===== config.mk =====
export PLATFORM = asap7
export DESIGN_NAME = mskaes_128bits_ks_sequencer
export DESIGN_NICKNAME = d
export VERILOG_FILES = /design/src/rtl/mskaes_128bits_ks_sequencer_pkg.sv /design/src/rtl/MSKreg.sv /design/src/rtl/mskaes_rcon_gen.sv /design/src/rtl/mskaes_128bits_ks_sequencer.sv
export SDC_FILE = /design/constraint.sdc
export NUM_CORES = 1
export LEC_CHECK = 0
export BUFFER_PORTS_ARGS = -buffer_cell BUFx3_ASAP7_75t_R
export CORE_AREA = 1 1 34.9 35.1
export CORNER = BC
export CTS_BUF_LIST = BUFx2_ASAP7_75t_R BUFx4_ASAP7_75t_R BUFx8_ASAP7_75t_R
export DETAILED_ROUTE_END_ITERATION = 10
export DIE_AREA = 0 0 35.9 36.1
export PLACE_DENSITY = 0.5
export SLEW_MARGIN = 20
export SYNTH_ARGS = -nofsm -noshare
export SYNTH_HDL_FRONTEND = slang
export SYNTH_SLANG_ARGS = --single-unit

===== constraint.sdc =====
# times in ps, capacitances in fF
create_clock -name clk -period 210 [get_ports clk]
set_input_delay 21 -clock clk [delete_from_list [all_inputs] [get_ports clk]]
set_output_delay 21 -clock clk [all_outputs]
set_load 1 [all_outputs]

===== src/rtl/mskaes_128bits_ks_sequencer_pkg.sv =====
// mskaes_128bits_ks_sequencer_pkg: shared constants, state encoding and xtime helper for the key-schedule sequencer
package mskaes_128bits_ks_sequencer_pkg;
  localparam int NUM_ROUNDS = 10;
  localparam logic [7:0] RCON_INIT = 8'h01;
  localparam logic [7:0] XTIME_POLY = 8'h1B;
  typedef enum logic [1:0] {S_IDLE, S_LOAD, S_RUN, S_DONE} state_e;
  function automatic logic [7:0] xtime(input logic [7:0] b);
    return {b[6:0], 1'b0} ^ (b[7] ? XTIME_POLY : 8'h00);
  endfunction
endpackage


===== src/rtl/MSKreg.sv =====
// MSKreg: register bank for count shared bits; every share is stored independently
module MSKreg #(
  parameter int d = 2,
  parameter int count = 1
) (
  input  logic               clk,
  input  logic [count*d-1:0] in_i,
  output logic [count*d-1:0] out_o
);
  always_ff @(posedge clk) out_o <= in_i;
endmodule


===== src/rtl/mskaes_rcon_gen.sv =====
// mskaes_rcon_gen: public RCON byte register advanced by xtime, expanded to d shares (share 0 carries the byte)
module mskaes_rcon_gen
  import mskaes_128bits_ks_sequencer_pkg::*;
#(
  parameter int d = 2
) (
  input  logic           clk,
  input  logic           rst,
  input  logic           init_i,
  input  logic           adv_i,
  input  logic           en_i,
  output logic [8*d-1:0] sh_rcon_o
);
  logic [7:0] rcon_q, rcon_d;
  always_comb rcon_d = init_i ? RCON_INIT : adv_i ? xtime(rcon_q) : rcon_q;
  always_ff @(posedge clk) begin
    if (rst) rcon_q <= RCON_INIT;
    else rcon_q <= rcon_d;
  end
  always_comb begin
    sh_rcon_o = '0;
    for (int b = 0; b < 8; b++) sh_rcon_o[b*d] = en_i & rcon_q[b];
  end
endmodule


===== src/rtl/mskaes_128bits_ks_sequencer.sv =====
// mskaes_128bits_ks_sequencer: holds the shared round key, drives the key-schedule round and presents round keys 0..10
module mskaes_128bits_ks_sequencer
  import mskaes_128bits_ks_sequencer_pkg::*;
#(
  parameter int d = 2,
  parameter int LATENCY = 4
) (
  input  logic             clk,
  input  logic             rst,
  input  logic             start,
  input  logic [128*d-1:0] sh_key_in,
  output logic [128*d-1:0] sh_key_to_round,
  input  logic [128*d-1:0] sh_key_from_round,
  output logic [8*d-1:0]   sh_RCON_out,
  output logic [128*d-1:0] sh_round_key,
  output logic             round_key_valid,
  output logic [3:0]       round_idx,
  output logic             busy,
  output logic             done
);
  localparam int CW = $clog2(LATENCY + 1);
  localparam logic [CW-1:0] CNT_LAST = CW'(LATENCY);
  localparam logic [3:0] LAST_ROUND = 4'(NUM_ROUNDS);
  state_e state_q, state_d;
  logic [CW-1:0] cnt_q, cnt_d;
  logic [3:0] round_q, round_d;
  logic cap_q;
  logic [128*d-1:0] key_q, key_d;
  logic accept, capture, counting;
  // LOAD doubles as the cnt==0 cycle of round 0 so every round period is LATENCY+1
  always_comb begin
    accept = (state_q == S_IDLE) && start;
    capture = (state_q == S_RUN) && (cnt_q == CNT_LAST);
    counting = (state_q == S_LOAD) || (state_q == S_RUN);
    state_d = state_q == S_IDLE ? (start ? S_LOAD : S_IDLE) :
              state_q == S_LOAD ? S_RUN :
              state_q == S_RUN  ? ((capture && round_q == LAST_ROUND - 4'd1) ? S_DONE : S_RUN) :
              S_IDLE;
    cnt_d = (counting && !capture) ? cnt_q + CW'(1) : '0;
    round_d = capture ? round_q + 4'd1 : (state_q == S_RUN || state_q == S_DONE) ? round_q : 4'd0;
    if (state_q == S_DONE) round_d = 4'd0;
    key_d = rst ? '0 : accept ? sh_key_in : capture ? sh_key_from_round : key_q;
  end
  always_ff @(posedge clk) begin
    if (rst) begin
      state_q <= S_IDLE;
      cnt_q <= '0;
      round_q <= 4'd0;
      cap_q <= 1'b0;
    end else begin
      state_q <= state_d;
      cnt_q <= cnt_d;
      round_q <= round_d;
      cap_q <= capture;
    end
  end
  MSKreg #(.d(d), .count(128)) u_key_reg (
    .clk  (clk),
    .in_i (key_d),
    .out_o(key_q)
  );
  mskaes_rcon_gen #(.d(d)) u_rcon (
    .clk      (clk),
    .rst      (rst),
    .init_i   (accept),
    .adv_i    (capture),
    .en_i     (capture),
    .sh_rcon_o(sh_RCON_out)
  );
  assign sh_key_to_round = key_q;
  assign sh_round_key = key_q;
  assign round_key_valid = (state_q == S_LOAD) || cap_q;
  assign round_idx = round_q;
  assign busy = state_q != S_IDLE;
  assign done = state_q == S_DONE;
endmodule


After elaboration in Yosys (flattened, before gate mapping)
Index checks and enable logic that the tools add are counted.

Bitwise operators: 10. Shifts and indexed selects: 0. $lt $le $gt $ge: 0. Equality and inequality tests: 6. Muxes and demuxes: 10. $add $sub $neg: 2. Reductions and logical operators: 14. Div/mod/pow operators: 0. Multipliers: 0.

Operators by type and width (count): $mux 256 (2); $and 1x1->1 (8); $mux 4 (2); $xor 8x8->8 (1); $mux 2 (3); $reduce_or 2->1 (3); $mux 5 (1); $add 4x1->4 const B (1); $eq 2x2->1 const B (2); $eq 4x4->1 const B (1); $logic_and 1x1->1 (4); $reduce_bool 2->1 (2); $add 3x1->3 const B (1); $eq 3x3->1 const B (1); $logic_or 1x1->1 (3); $eq 2x1->1 const B (1); $logic_not 2->1 (1); $mux 1 (2); $ne 2x2->1 const B (1); $logic_not 1->1 (1); $not 1->1 (1).

Output and inout port bits: 535. Logic and storage cells: 48. Bits in writable memories: 0. Memories: 0. Input bits: 515. Flip-flop bits (word level): 274. Bits in latches: 0. Memory bits (read-only): 0.

Logic depth before layout (Yosys ltp)
Gate-level depths: netlist of the first run.

Depth after elaboration: 7. Gate-level depth with buffers: 8. Gate-level depth less buffers: 4.

Modules after synthesis
A second synthesis of the first run with hierarchy kept.

Cell total of the unflattened synthesis: 1785. Area total of the unflattened synthesis: 214.530 µm².

By module, submodules not included: mskaes_128bits_ks_sequencer (area an instance 114.497 µm², cells an instance 1217, sequential area each 2.916 µm², times used 1); MSKreg (area an instance 93.312 µm², cells an instance 512, sequential area each 74.650 µm², times used 1); mskaes_rcon_gen (area an instance 6.721 µm², cells an instance 56, sequential area each 2.333 µm², times used 1).

Worst setup path after synthesis of the first run
No wires, ideal clock.

Kind: reg-to-reg. Start point: register cnt_q[1]. End point: register u_key_reg.out_o[128]. Period minus slack after synthesis: 195.7 ps. Data arrival time: 180.5 ps. Path slack: 14.3 ps. Setup time: 15.2 ps. Cell stages (with the launch flop): 7. Path buffers: 2. Required time: 194.8 ps. Path through: DFFHQNx1 NAND2x2 OR4x2 NAND2x2 BUFx4f BUFx3 OA211x2.

Longest elaborated chain between the ends: 3.

Ends and longest elaborated chain: start, declared (RTL line mskaes_128bits_ks_sequencer.sv:25) `logic [CW-1:0] cnt_q, cnt_d;`; start signal, assigned (RTL line mskaes_128bits_ks_sequencer.sv:52) `cnt_q <= cnt_d;`; $eq 3x3->1 (RTL line mskaes_128bits_ks_sequencer.sv:33) `capture = (state_q == S_RUN) && (cnt_q == CNT_LAST);`; $logic_and 1x1->1 (RTL line mskaes_128bits_ks_sequencer.sv:33); $reduce_bool 2->1 (no line); end signal, assigned (RTL line MSKreg.sv:10) `always_ff @(posedge clk) out_o <= in_i;`; end, declared (RTL line MSKreg.sv:8) `output logic [count*d-1:0] out_o`.

No other way between the ends. A chain may end at the register's enable or synchronous reset.

Final worst setup path of the first run
Start point: register cnt_q[1]. End point: output sh_RCON_out[14].

Longest elaborated chain between the ends: 3.

Ends and longest elaborated chain: $eq 3x3->1 (RTL line mskaes_128bits_ks_sequencer.sv:33); $logic_and 1x1->1 (RTL line mskaes_128bits_ks_sequencer.sv:33); $and 1x1->1 (RTL line mskaes_rcon_gen.sv:22) `for (int b = 0; b < 8; b++) sh_rcon_o[b*d] = en_i & rcon_q[b];`; end, declared (RTL line mskaes_128bits_ks_sequencer.sv:14) `output logic [8*d-1:0] sh_RCON_out,`.

No other way between the ends.

==> results.py, run 1 <==
metrics = {
    "run_status": {
        "status": "finished, violations left",
        "violations": "negative setup slack",
    },
    "cts": {
        "htreeDepth": 2,
        "clk_pin_slew_ps": 11,
        "clock_sinks": 274,
        "cts_buffers": 37,
        "clock_latency_ps": 66,
        "cts_tree": "done",
        "root_buffer": "BUFx8",
        "clockBufferDepth": 3,
    },
    "logic_synthesis": {
        "yosys_warnings": 1,
        "ys_ff_latch": 274,
        "ys_seq_area_share_pct": 33.5,
        "synthDistinctLibCells": 30,
        "syn_inst": 2120,
        "synth_area_um2": 239,
        "syn_area_per_cell_um2": 0.113,
    },
    "grt": {
        "grtUsagem3_pct": 19.4,
        "grt_busiest_layer": "M2",
        "grt_pass1_vias": 23400,
        "global_route.usage.m4_pct": 4.97,
        "grt_max_degree": 56,
        "grt_pass1_wl_mm": 15.8,
        "grtUsagem2_pct": 21.9,
        "grt_overflow_total": 0,
        "grtUsageTotal_pct": 10.3,
    },
    "detailed_routing": {
        "initialDrtViolationCount": 627,
        "drt_first_pass_iters": 4,
        "antenna_left": 0,
        "remaining_drc_errors": 0,
        "vias": 26900,
        "wirelength_mm": 12.4,
        "viasPerCell": 7.38,
        "avgRoutedWirePerCell_um": 3.41,
    },
    "finish": {
        "n_fill_cell": 5539,
        "fin_nets": 3816,
        "drive_gt1_share_pct": 59.8,
        "fin_util_pct": 33.3,
        "fin_cells": 3641,
        "area_growth_syn_to_layout_pct": 60.8,
        "diodes": 0,
    },
    "critical_path": {
        "cp-start-kind": "flop",
        "arrival_ps": 219,
        "crit_required_ps": 189,
        "critPathKind": "flop to output port",
        "reg2regPathDepth": 11,
        "r2r_end": "u_key_reg.out_o[70]",
        "slowest_stage": "DFFHQNx1",
        "end_kind": "output port",
        "r2r_start": "state_q[1]",
        "cp_slowest_stage_delay_ps": 45,
        "path_cells": "NAND2x2, OR4x2, BUFx12f, BUFx12f, NOR2x1, BUFx3",
        "path_max_fanout": 7,
        "r2r_slack_ps": -25,
        "crit_top_cell": "BUFx12f",
    },
    "die": {
        "rows": 126,
        "die_area_um2": 1300,
        "die_height_um": 36.1,
        "boundaryPins": 1050,
        "core-area_um2": 1150,
        "start_util_pct": 20.7,
        "die_w_um": 35.9,
    },
    "sta": {
        "slew_violations": 0,
        "finalHoldViolCount": 0,
        "finalHoldWorstSlack_ps": 9.09,
        "timing.fmax_mhz": 4170,
        "fin_ws_ps": -29.8,
        "setup_viol": 256,
        "worstMarginPinSlew_ps": 88.5,
        "period_needed_ps": 240,
        "relSlewSlack_pct": 72.3,
        "rsz0062_at_grt": "yes",
        "finClkSkew_ps": 3.94,
        "finalCritPeriodShare_pct": 114,
    },
    "job": {
        "maxCapViolCount": 0,
    },
    "placed_design": {
        "hpwl_mm": 9.19,
        "dp.cells": 3133,
        "numPortBuffers": 1041,
        "place.gp.congestion": 0.585,
    },
    "pwr": {
        "vdd_drop_max_mv": 4.61,
        "power_density_nw_per_um2": 18500,
        "leakagePower_nw": 282,
    },
    "min_path": {
        "hold_class": "primary input to flop",
        "min_to": "u_key_reg.out_o[71]",
        "worstHoldStart": "sh_key_from_round[71]",
        "hold_depth": 4,
    },
}
[placed cells by master, fill, tap and decap left out, types with 4 or more instances in the layout]
| master | instances |
|---|---|
| NOR2x2 | 6 |
| BUFx8 | 49 |
| OAI21x1 | 4 |
| BUFx3 | 1097 |
| BUFx12f | 116 |
| XOR2x2 | 5 |
| BUFx4 | 10 |
| DFFHQNx1 | 272 |
| BUFx4f | 21 |
| AO21x1 | 512 |
| OA21x2 | 4 |
| BUFx6f | 88 |
| INVx1 | 261 |
| NAND2x1 | 5 |
| NOR2x1 | 7 |
| AND2x2 | 5 |
| AND4x1 | 257 |
| AND3x1 | 6 |
| BUFx2 | 306 |
| OA211x2 | 259 |
| TIELOx1 | 8 |
[repair_timing]
item	in CTS	in global routing
cloned	12	69
endpoints found under the hold margin	252	0
pin swaps	42	123
hold buffers	295	0
setup endpoints to repair	19	275
gates resized for setup	109	320
setup buffers	24	55
[report_power, final]
group | internal, mW | leakage (nW) | total (mW) | switching [mW]
clock network | 1.12 | 8.05 | 1.91 | 0.792
logic | 1.74 | 230 | 2.91 | 1.16
registers | 2.23 | 44.2 | 2.28 | 0.0511
[per-layer routing]
| metal | share of wire (%) | vias up | wire [µm] |
|---|---|---|---|
| M4 | 13 | 728 | 1590 |
| M7 | 0 | - | 0 |
| M3 | 44 | 2234 | 5490 |
| M2 | 36 | 14400 | 4440 |
| M1 | - | 9549 | - |
| M5 | 7.2 | 2 | 897 |
| M6 | 0 | 0 | 0 |
[how the worst max path moves through the flow]
stage | from | to | slack, ps | cells past startpoint
after detailed placement | state_q[1] | u_rcon.rcon_q[0] | -9 | 6
final | cnt_q[1] | sh_RCON_out[14] | -30 | 6
after global placement | state_q[1] | u_rcon.rcon_q[0] | -9 | 6
after global routing | cnt_q[1] | sh_RCON_out[6] | -41 | 6
after floorplan | cnt_q[1] | u_key_reg.out_o[128] | 14 | 6
after CTS | state_q[0] | sh_RCON_out[14] | -36 | 6
[metrics by stage]
step | setup slack [ps] | total power [mW] | area [µm²] | TNS (ps)
floorplan | 14.3 | 3.74 | 239 | 0
global placement | -9.43 | 4.70 | 317 | -570
detailed placement | -8.78 | 4.70 | 317 | -635
CTS | -35.8 | 6.79 | 357 | -2549
global route | -41.3 | 7.29 | 384 | -5268
finish | -29.8 | 7.09 | 384 | -3282
[critical path, delay by kind of cell (launching register included)]
| kind | cells | cell delay (ps) |
|---|---|---|
| and+or+nand+nor | 3 | 55 |
| buffers and inverters | 3 | 46 |
| DFF | 1 | 45 |
[area by class of cell]
class	count	area (µm²)	share of cell area [%]
Inverter	264	11.6	3.03
Tap cell	316	9.21	2.40
Multi-Input combinational cell	1086	108	28.2
Timing Repair Buffer	1630	165	43.0
Tie cell	8	0.350	0.0911
Clock buffer	60	9.37	2.44
Clock inverter	3	0.190	0.0493
Sequential cell	274	80.0	20.8
[Yosys cell counts, drive strengths merged]
master,n,area [µm²]
AND2,7,0.671
AND3,6,0.525
AND4,257,26.2
AND5,1,0.292
AO21,512,44.8
BUF,495,39.7
DFFHQN,274,79.9
INV,264,11.5
NAND2,8,0.816
NAND3,1,0.160
NOR2,13,1.14
OA21,4,0.408
OA211,259,30.2
OAI21,4,0.467
OR2,1,0.0875
OR3,2,0.233
OR4,2,0.219
OR5,2,0.233
TIELO,1,0.0437
XNOR2,2,0.321
XOR2,5,0.802
[sequential cells by signal, summed over array words and instances (netlist names)]
signal,count
u_key_reg.out_o,256
cap_q,1
state_q,2
u_rcon.rcon_q,8
round_idx,4
cnt_q,3
[logic make-up (layout without fill, tap and decap cells)]
family / Yosys count / in the layout / share of synthesized area, %
AO/OA/AOI/OAI: 779 / 779 / 31.8
XOR/XNOR: 7 / 7 / 0.470
buffers and inverters: 759 / 1957 / 21.5
flip-flops: 274 / 274 / 33.5
other: 1 / 8 / 0.0183
AND/OR/NAND/NOR: 300 / 300 / 12.8
Note: power is estimated with default switching activity, not from simulation.
==> run 2, diff against run 1 <==
Settings changed: ABC_AREA set to 1, CORE_AREA 1 1 34.9 35.1 to 1 1 34.8 35, DIE_AREA 0 0 35.9 36.1 to 0 0 35.8 36, HOLD_SLACK_MARGIN set to 12.0, PLACE_DENSITY 0.5 to 0.53.
==> run 2 against run 1 <==
Net effect:
- the run still ends with negative setup slack unresolved
- maximum frequency rose by 1.7%
- non-clock buffer count rose by 1320
- clock-buffer cell count fell by 1
- critical path depth rose by 6
- total power rose by 14%
- sequential power barely moved
- area after synthesis rose by 16%
- synthesized cell count rose by 23%
- combinational power rose by 35%
- worst hold slack got worse by 5.3 ps
- clock skew rose by 1.1 ps
- register-to-register slack barely moved
- critical path type is now flop to flop
==> results.py, run 2 <==
metrics = {
    "run_status": {
        "status": "finished, violations left",
        "violations": "negative setup slack",
    },
    "logic_synthesis": {
        "synth_top_area_share_pct": 32.5,
        "ys_seq_area_share_pct": 28.8,
        "synthDistinctLibCells": 20,
        "synth_common_cells": "OAI21x1, INVx1, NOR2x1, BUFx2, DFFHQNx1",
        "synth_area_um2": 278,
        "synth_area_leaders": "OAI21x1, DFFHQNx1, NOR2x1",
        "synth_ff_type": "DFFHQNx1",
        "syn_area_per_cell_um2": 0.107,
        "synth_area_leader_cell": "OAI21x1",
        "synth_most_common_cell": "OAI21x1",
        "yosys_warnings": 1,
        "synthArstFlopShare_pct": 0,
        "syn_inst": 2597,
        "ys_ff_latch": 274,
    },
    "placed_design": {
        "place.gp.congestion": 0.586,
        "hpwl_mm": 8.63,
        "numPortBuffers": 1041,
        "placed_area_um2": 361,
    },
    "die": {
        "die_area_um2": 1290,
        "die_w_um": 35.8,
        "die_height_um": 36,
        "rows": 125,
        "boundaryPins": 1050,
        "core-area_um2": 1140,
        "start_util_pct": 24.4,
    },
    "sta": {
        "final.setup.tns_ps": -3619,
        "finalHoldWorstSlack_ps": 3.78,
        "slew_violations": 0,
        "worstMarginPinSlew_ps": 131,
        "rsz0062_at_grt": "yes",
        "finClkSkew_ps": 5.02,
        "relSlewSlack_pct": 59.1,
        "setup_viol": 269,
        "fin_ws_ps": -25.7,
        "period_needed_ps": 236,
        "timing.fmax_mhz": 4240,
        "finalCritPeriodShare_pct": 112,
        "finalHoldViolCount": 0,
    },
    "detailed_routing": {
        "wl_m2_mm": 4.09,
        "antenna_left": 0,
        "initialDrtViolationCount": 325,
        "avgRoutedWirePerCell_um": 2.29,
        "drt_first_pass_iters": 4,
        "route.m3.wl_mm": 6.01,
        "dr_wl_m4_mm": 1.62,
        "remaining_drc_errors": 0,
        "vias": 33000,
        "viasPerCell": 6.00,
        "wirelength_mm": 12.6,
    },
    "finish": {
        "top_register": "u_key_reg.out_o",
        "multiInputGateArea_um2": 150,
        "mostFrequentLayoutCell": "BUFx2",
        "fin_nets": 5672,
        "fin_util_pct": 46.0,
        "fin_area_um2": 524,
        "n_fill_cell": 5131,
        "register_area_um2": 79.9,
        "diodes": 0,
        "area_growth_syn_to_layout_pct": 88.6,
        "largest_register_ffs": 256,
        "layout_common_cells": "BUFx2, BUFx3, OAI21x1",
        "drive_gt1_share_pct": 61.2,
    },
    "critical_path": {
        "arrival_ps": 291,
        "path_max_fanout": 7,
        "critPathKind": "flop to flop",
        "crit_top_cell": "BUFx6f",
        "cp-start-kind": "flop",
        "path_cells": "BUFx3, BUFx6f, NAND2x2, BUFx6f, NOR2x2, AOI21x1, BUFx10, BUFx12f, BUFx6f, BUFx12f, NOR2x1, NOR2x1",
        "cp_slowest_stage_delay_ps": 47,
        "slowest_stage": "DFFHQNx2",
        "end_kind": "flop",
        "crit_required_ps": 265,
    },
    "min_path": {
        "hold_class": "primary input to flop",
    },
    "cts": {
        "root_buffer": "BUFx8",
        "clock_sinks": 274,
        "cts_buffers": 37,
        "htreeDepth": 2,
        "cts_tree": "done",
        "clk_pin_slew_ps": 11,
        "clock_latency_ps": 67,
        "clockBufferDepth": 3,
    },
    "grt": {
        "grt_pass1_wl_mm": 15.6,
        "grt_pass1_vias": 26000,
        "grtUsageTotal_pct": 9.89,
        "grt_overflow_total": 0,
        "grt_max_degree": 40,
    },
    "pwr": {
        "power_density_nw_per_um2": 15500,
        "leakagePower_nw": 323,
        "vdd_drop_max_mv": 4.85,
    },
    "job": {
        "maxCapViolCount": 0,
    },
}
[run 2: cell types whose count changed in the layout (fill, tap and decap cells not counted), sizes merged, moves of 8 or more]
cell	before	now
OA211	259	0
NOR2	13	530
INV	267	540
NAND2	8	16
OAI21	4	775
BUF	1690	3009
AOI21	0	13
AO21	512	4
AND4	257	1
[run 2: area by class of cell]
class	instances	area share, %
Timing Repair Buffer	2950	47.9
Multi-Input combinational cell	1352	28.7
Sequential cell	274	15.3
Inverter	534	4.48
Clock buffer	59	1.79
Tap cell	313	1.74
Clock inverter	6	0.0696
Tie cell	8	0.0668
[run 2: cells by family after synthesis]
logic type / after synthesis / share of synthesized area [%]
and+or+nand+nor: 555 / 17.6
xor gates and xnor gates: 4 / 0.231
DFF: 274 / 28.8
buffers and inverters: 970 / 20.2
AOI/OAI and AO/OA: 793 / 33.2
other: 1 / 0.0157
[run 2: repair_timing]
item                                    CTS  global route
hold endpoints to repair                274           252
cloned                                    1            31
hold buffers                            751           917
endpoints found under the setup margin    9           270
gates resized for setup                  42           352
setup buffers                            25            53
pin swaps                                 9           175
[run 2: final timing paths]
check	start	to	slack (ps)	cells past startpoint
hold / removal	sh_key_from_round[0]	u_key_reg.out_o[0]	4	7
setup reg to reg	state_q[0]	u_key_reg.out_o[24]	-26	12
setup / recovery	state_q[0]	u_key_reg.out_o[24]	-26	12
hold reg to reg	u_rcon.rcon_q[4]	u_rcon.rcon_q[4]	37	1
[run 2: metal layers]
| metal | global-route usage (%) | up-vias |
|---|---|---|
| M1 | - | 12800 |
| M2 | 20.6 | 16900 |
| M3 | 19.1 | 2519 |
| M4 | 4.73 | 774 |
| M5 | 4.11 | 2 |
| M6 | 0 | 0 |
| M7 | 0 | - |
[run 2: power by group]
| group | switching (mW) | leakage (nW) | internal [mW] | total [mW] |
|---|---|---|---|---|
| Sequential | 0.0511 | 44.2 | 2.23 | 2.28 |
| Combinational | 1.89 | 270 | 2.02 | 3.92 |
| Clock | 0.788 | 8.21 | 1.13 | 1.92 |
| Total | 2.73 | 323 | 5.39 | 8.12 |
[run 2: critical path, delay by kind of cell, from the launching register on]
family / cells / cell delay, ps
flip-flops: 1 / 47
AND/OR/NAND/NOR: 4 / 40
buffers and inverters: 7 / 114
AO/OA/AOI/OAI: 1 / 15
[run 2: through the flow]
step / power, mW / setup slack, ps / instances
after floorplan: 4.06 / 17.0 / 2604
after global placement: 5.08 / 7.96 / 3657
after detailed placement: 5.08 / 5.41 / 3657
after CTS: 7.34 / -29.7 / 4497
after global routing: 8.39 / -35.1 / 5496
final: 8.12 / -25.7 / 5496
==> run 3, diff against run 2 <==
Settings changed: CORE_AREA 1 1 34.8 35 to 1 1 35.1 35.3, DIE_AREA 0 0 35.8 36 to 0 0 36.1 36.3, GPL_TIMING_DRIVEN set to 1, PLACE_DENSITY 0.53 to 0.57, SYNTH_HIERARCHICAL set to 1, SYNTH_MINIMUM_KEEP_SIZE set to 0.
==> run 3 against run 2 <==
Net effect:
- sequential share of layout area fell by 0.63 points
- clock power hardly changed
- largest power group unchanged
- sequential power rose by 3%
- sequential cell count stayed put
- the flow finishes with violations (negative hold slack, negative setup slack)
- global-route usage rose by 0.50 points
- maximum frequency increased by 6.6%
- worst setup slack better by 15 ps
- synthesized cell count is 11% higher
- clock skew decreased by 0.78 ps
- critical path depth decreased by 3
- via count grew 6.7%
- first-iteration DRC count fell by 4.6%
==> results.py, run 3 <==
metrics = {
    "run_status": {
        "status": "finished, violations left",
        "violations": "negative hold slack, negative setup slack",
    },
    "die": {
        "die_area_um2": 1310,
        "core-area_um2": 1160,
        "die_w_um": 36.1,
        "die_height_um": 36.3,
        "start_util_pct": 27.5,
        "rows": 126,
        "boundaryPins": 1050,
    },
    "logic_synthesis": {
        "synthDistinctLibCells": 25,
        "yosys_warnings": 34,
        "synth_area_leader_cell": "DFFHQNx1",
        "synth_area_leaders": "DFFHQNx1, OAI21x1, NAND3x1",
        "synth_area_um2": 318,
        "ys_seq_area_share_pct": 25.1,
        "synth_most_common_cell": "INVx1",
        "synth_common_cells": "INVx1, OAI21x1, BUFx2, NAND2x1, DFFHQNx1",
        "syn_inst": 2881,
        "synth_top_area_share_pct": 25.1,
        "ys_ff_latch": 274,
        "syn_area_per_cell_um2": 0.110,
        "synthArstFlopShare_pct": 0,
        "synth_ff_type": "DFFHQNx1",
    },
    "cts": {
        "root_buffer": "BUFx8",
        "htreeDepth": 2,
        "cts_buffers": 39,
        "cts_tree": "done",
        "clk_pin_slew_ps": 12,
        "clock_latency_ps": 67,
        "clockBufferDepth": 3,
        "clock_sinks": 274,
    },
    "sta": {
        "relSlewSlack_pct": 63.1,
        "slew_violations": 0,
        "rsz0062_at_grt": "yes",
        "worstMarginPinSlew_ps": 118,
        "finalCritPeriodShare_pct": 105,
        "period_needed_ps": 221,
        "final.setup.tns_ps": -107,
        "setup_viol": 26,
        "finalHoldViolCount": 122,
        "timing.fmax_mhz": 4520,
        "finClkSkew_ps": 4.23,
        "finalHoldWorstSlack_ps": -9.35,
        "fin_ws_ps": -11.2,
    },
    "pwr": {
        "vdd_drop_max_mv": 4.46,
        "leakagePower_nw": 345,
        "power_density_nw_per_um2": 13700,
        "p_total_mw": 7.48,
    },
    "finish": {
        "fin_util_pct": 47.1,
        "drive_gt1_share_pct": 61.1,
        "fin_cells": 5793,
        "fin_nets": 5968,
        "mostFrequentLayoutCell": "BUFx2",
        "area_growth_syn_to_layout_pct": 71.7,
        "layout_common_cells": "BUFx2, BUFx3, INVx1",
        "largest_register_ffs": 256,
        "top_register": "u_key_reg/out_o",
        "diodes": 0,
        "fin_area_um2": 546,
    },
    "detailed_routing": {
        "wl_m2_mm": 4.34,
        "avgRoutedWirePerCell_um": 2.23,
        "wirelength_mm": 12.9,
        "vias": 35200,
        "initialDrtViolationCount": 310,
        "drt_first_pass_iters": 6,
        "viasPerCell": 6.07,
        "route.m3.wl_mm": 5.96,
        "antenna_left": 0,
        "remaining_drc_errors": 0,
        "dr_wl_m4_mm": 1.71,
    },
    "placed_design": {
        "hpwl_mm": 9.18,
        "place.gp.congestion": 0.601,
        "numPortBuffers": 1041,
        "place_ws_ps": 6.64,
        "placed_area_um2": 403,
        "dp.cells": 3935,
    },
    "critical_path": {
        "r2r_start": "state_q[0]",
        "crit_required_ps": 265,
        "end_kind": "flop",
        "path_max_fanout": 28,
        "critPathKind": "flop to flop",
        "critPathLaunch": "state_q[0]",
        "cp-start-kind": "flop",
        "arrival_ps": 276,
    },
    "grt": {
        "grt_overflow_total": 0,
        "grt_pass1_wl_mm": 16.7,
        "grtUsageTotal_pct": 10.4,
        "grt_pass1_vias": 28300,
        "grt_max_degree": 56,
    },
    "job": {
        "maxCapViolCount": 0,
    },
    "min_path": {
        "hold_class": "primary input to flop",
        "worstHoldStart": "sh_key_in[231]",
    },
}
[run 3: changes by cell type after synthesis, sizes merged, moves of 3 or more]
cell,change
XNOR2,+3
NOR2,-510
NAND3,+254
NAND2,+266
INV,+251
BUF,+29
OAI21,-261
AO21,-4
AND3,+6
AOI21,+253
[run 3: critical path, stage by stage (launching register included)]
cell and delay (ps):
DFFHQNx1 40, INVx2 10, NOR2x2 14, BUFx3 19, BUFx12f 14, BUFx24 21, NAND3x1 29, BUFx2 18
NAND2x1 7, AOI21x1 9
[run 3: logic make-up (layout without fill, tap and decap cells)]
| kind of cell | Yosys count | count (layout) | share of synthesized area (%) |
|---|---|---|---|
| buffers and inverters | 1250 | 3839 | 24.3 |
| DFF | 274 | 274 | 25.1 |
| AOI/OAI and AO/OA | 780 | 780 | 28.6 |
| xor gates and xnor gates | 6 | 6 | 0.302 |
| other | 1 | 8 | 0.0137 |
| and+or+nand+nor | 570 | 570 | 21.7 |
[run 3: layer usage]
metal	track usage (%)	part of all wire (%)	up-vias
M5	4.70	7.0	4
M1	-	-	13600
M7	0	0	-
M2	22.4	34	18100
M6	0	0.023	0
M4	5.01	13	767
M3	19.1	46	2665
[run 3: path summary, 6_finish.rpt]
path                     endpoint  slack [ps]  cells past startpoint
max reg2reg  u_key_reg/out_o[246]         -11                      9
min reg2reg      u_rcon/rcon_q[6]          51                      2
min          u_key_reg/out_o[231]          -9                      5
max          u_key_reg/out_o[246]         -11                      9
[run 3: area by class of cell]
type                    count  area, µm²
clock buffers              58       9.13
flip-flops and latches    274       79.9
inverters                 785       42.3
well taps                 316       9.21
multi-input cells        1356        162
tie cells                   8      0.350
clock inverters             7      0.481
repair buffers           2989        243
fillers                  5267        613
[run 3: report_power, final]
group / switching (mW) / internal, mW
sequential: 0.130 / 2.21
clock: 0.839 / 1.10
combinational: 1.54 / 1.66
total: 2.51 / 4.97
[run 3: repair_timing]
item                                   CTS  global route
pin swaps                                2             5
setup buffers                            9             9
cloned                                   0             3
hold buffers                           805           968
gates resized for setup                  7            30
endpoints found under the hold margin  273           256
setup endpoints to repair                8           148
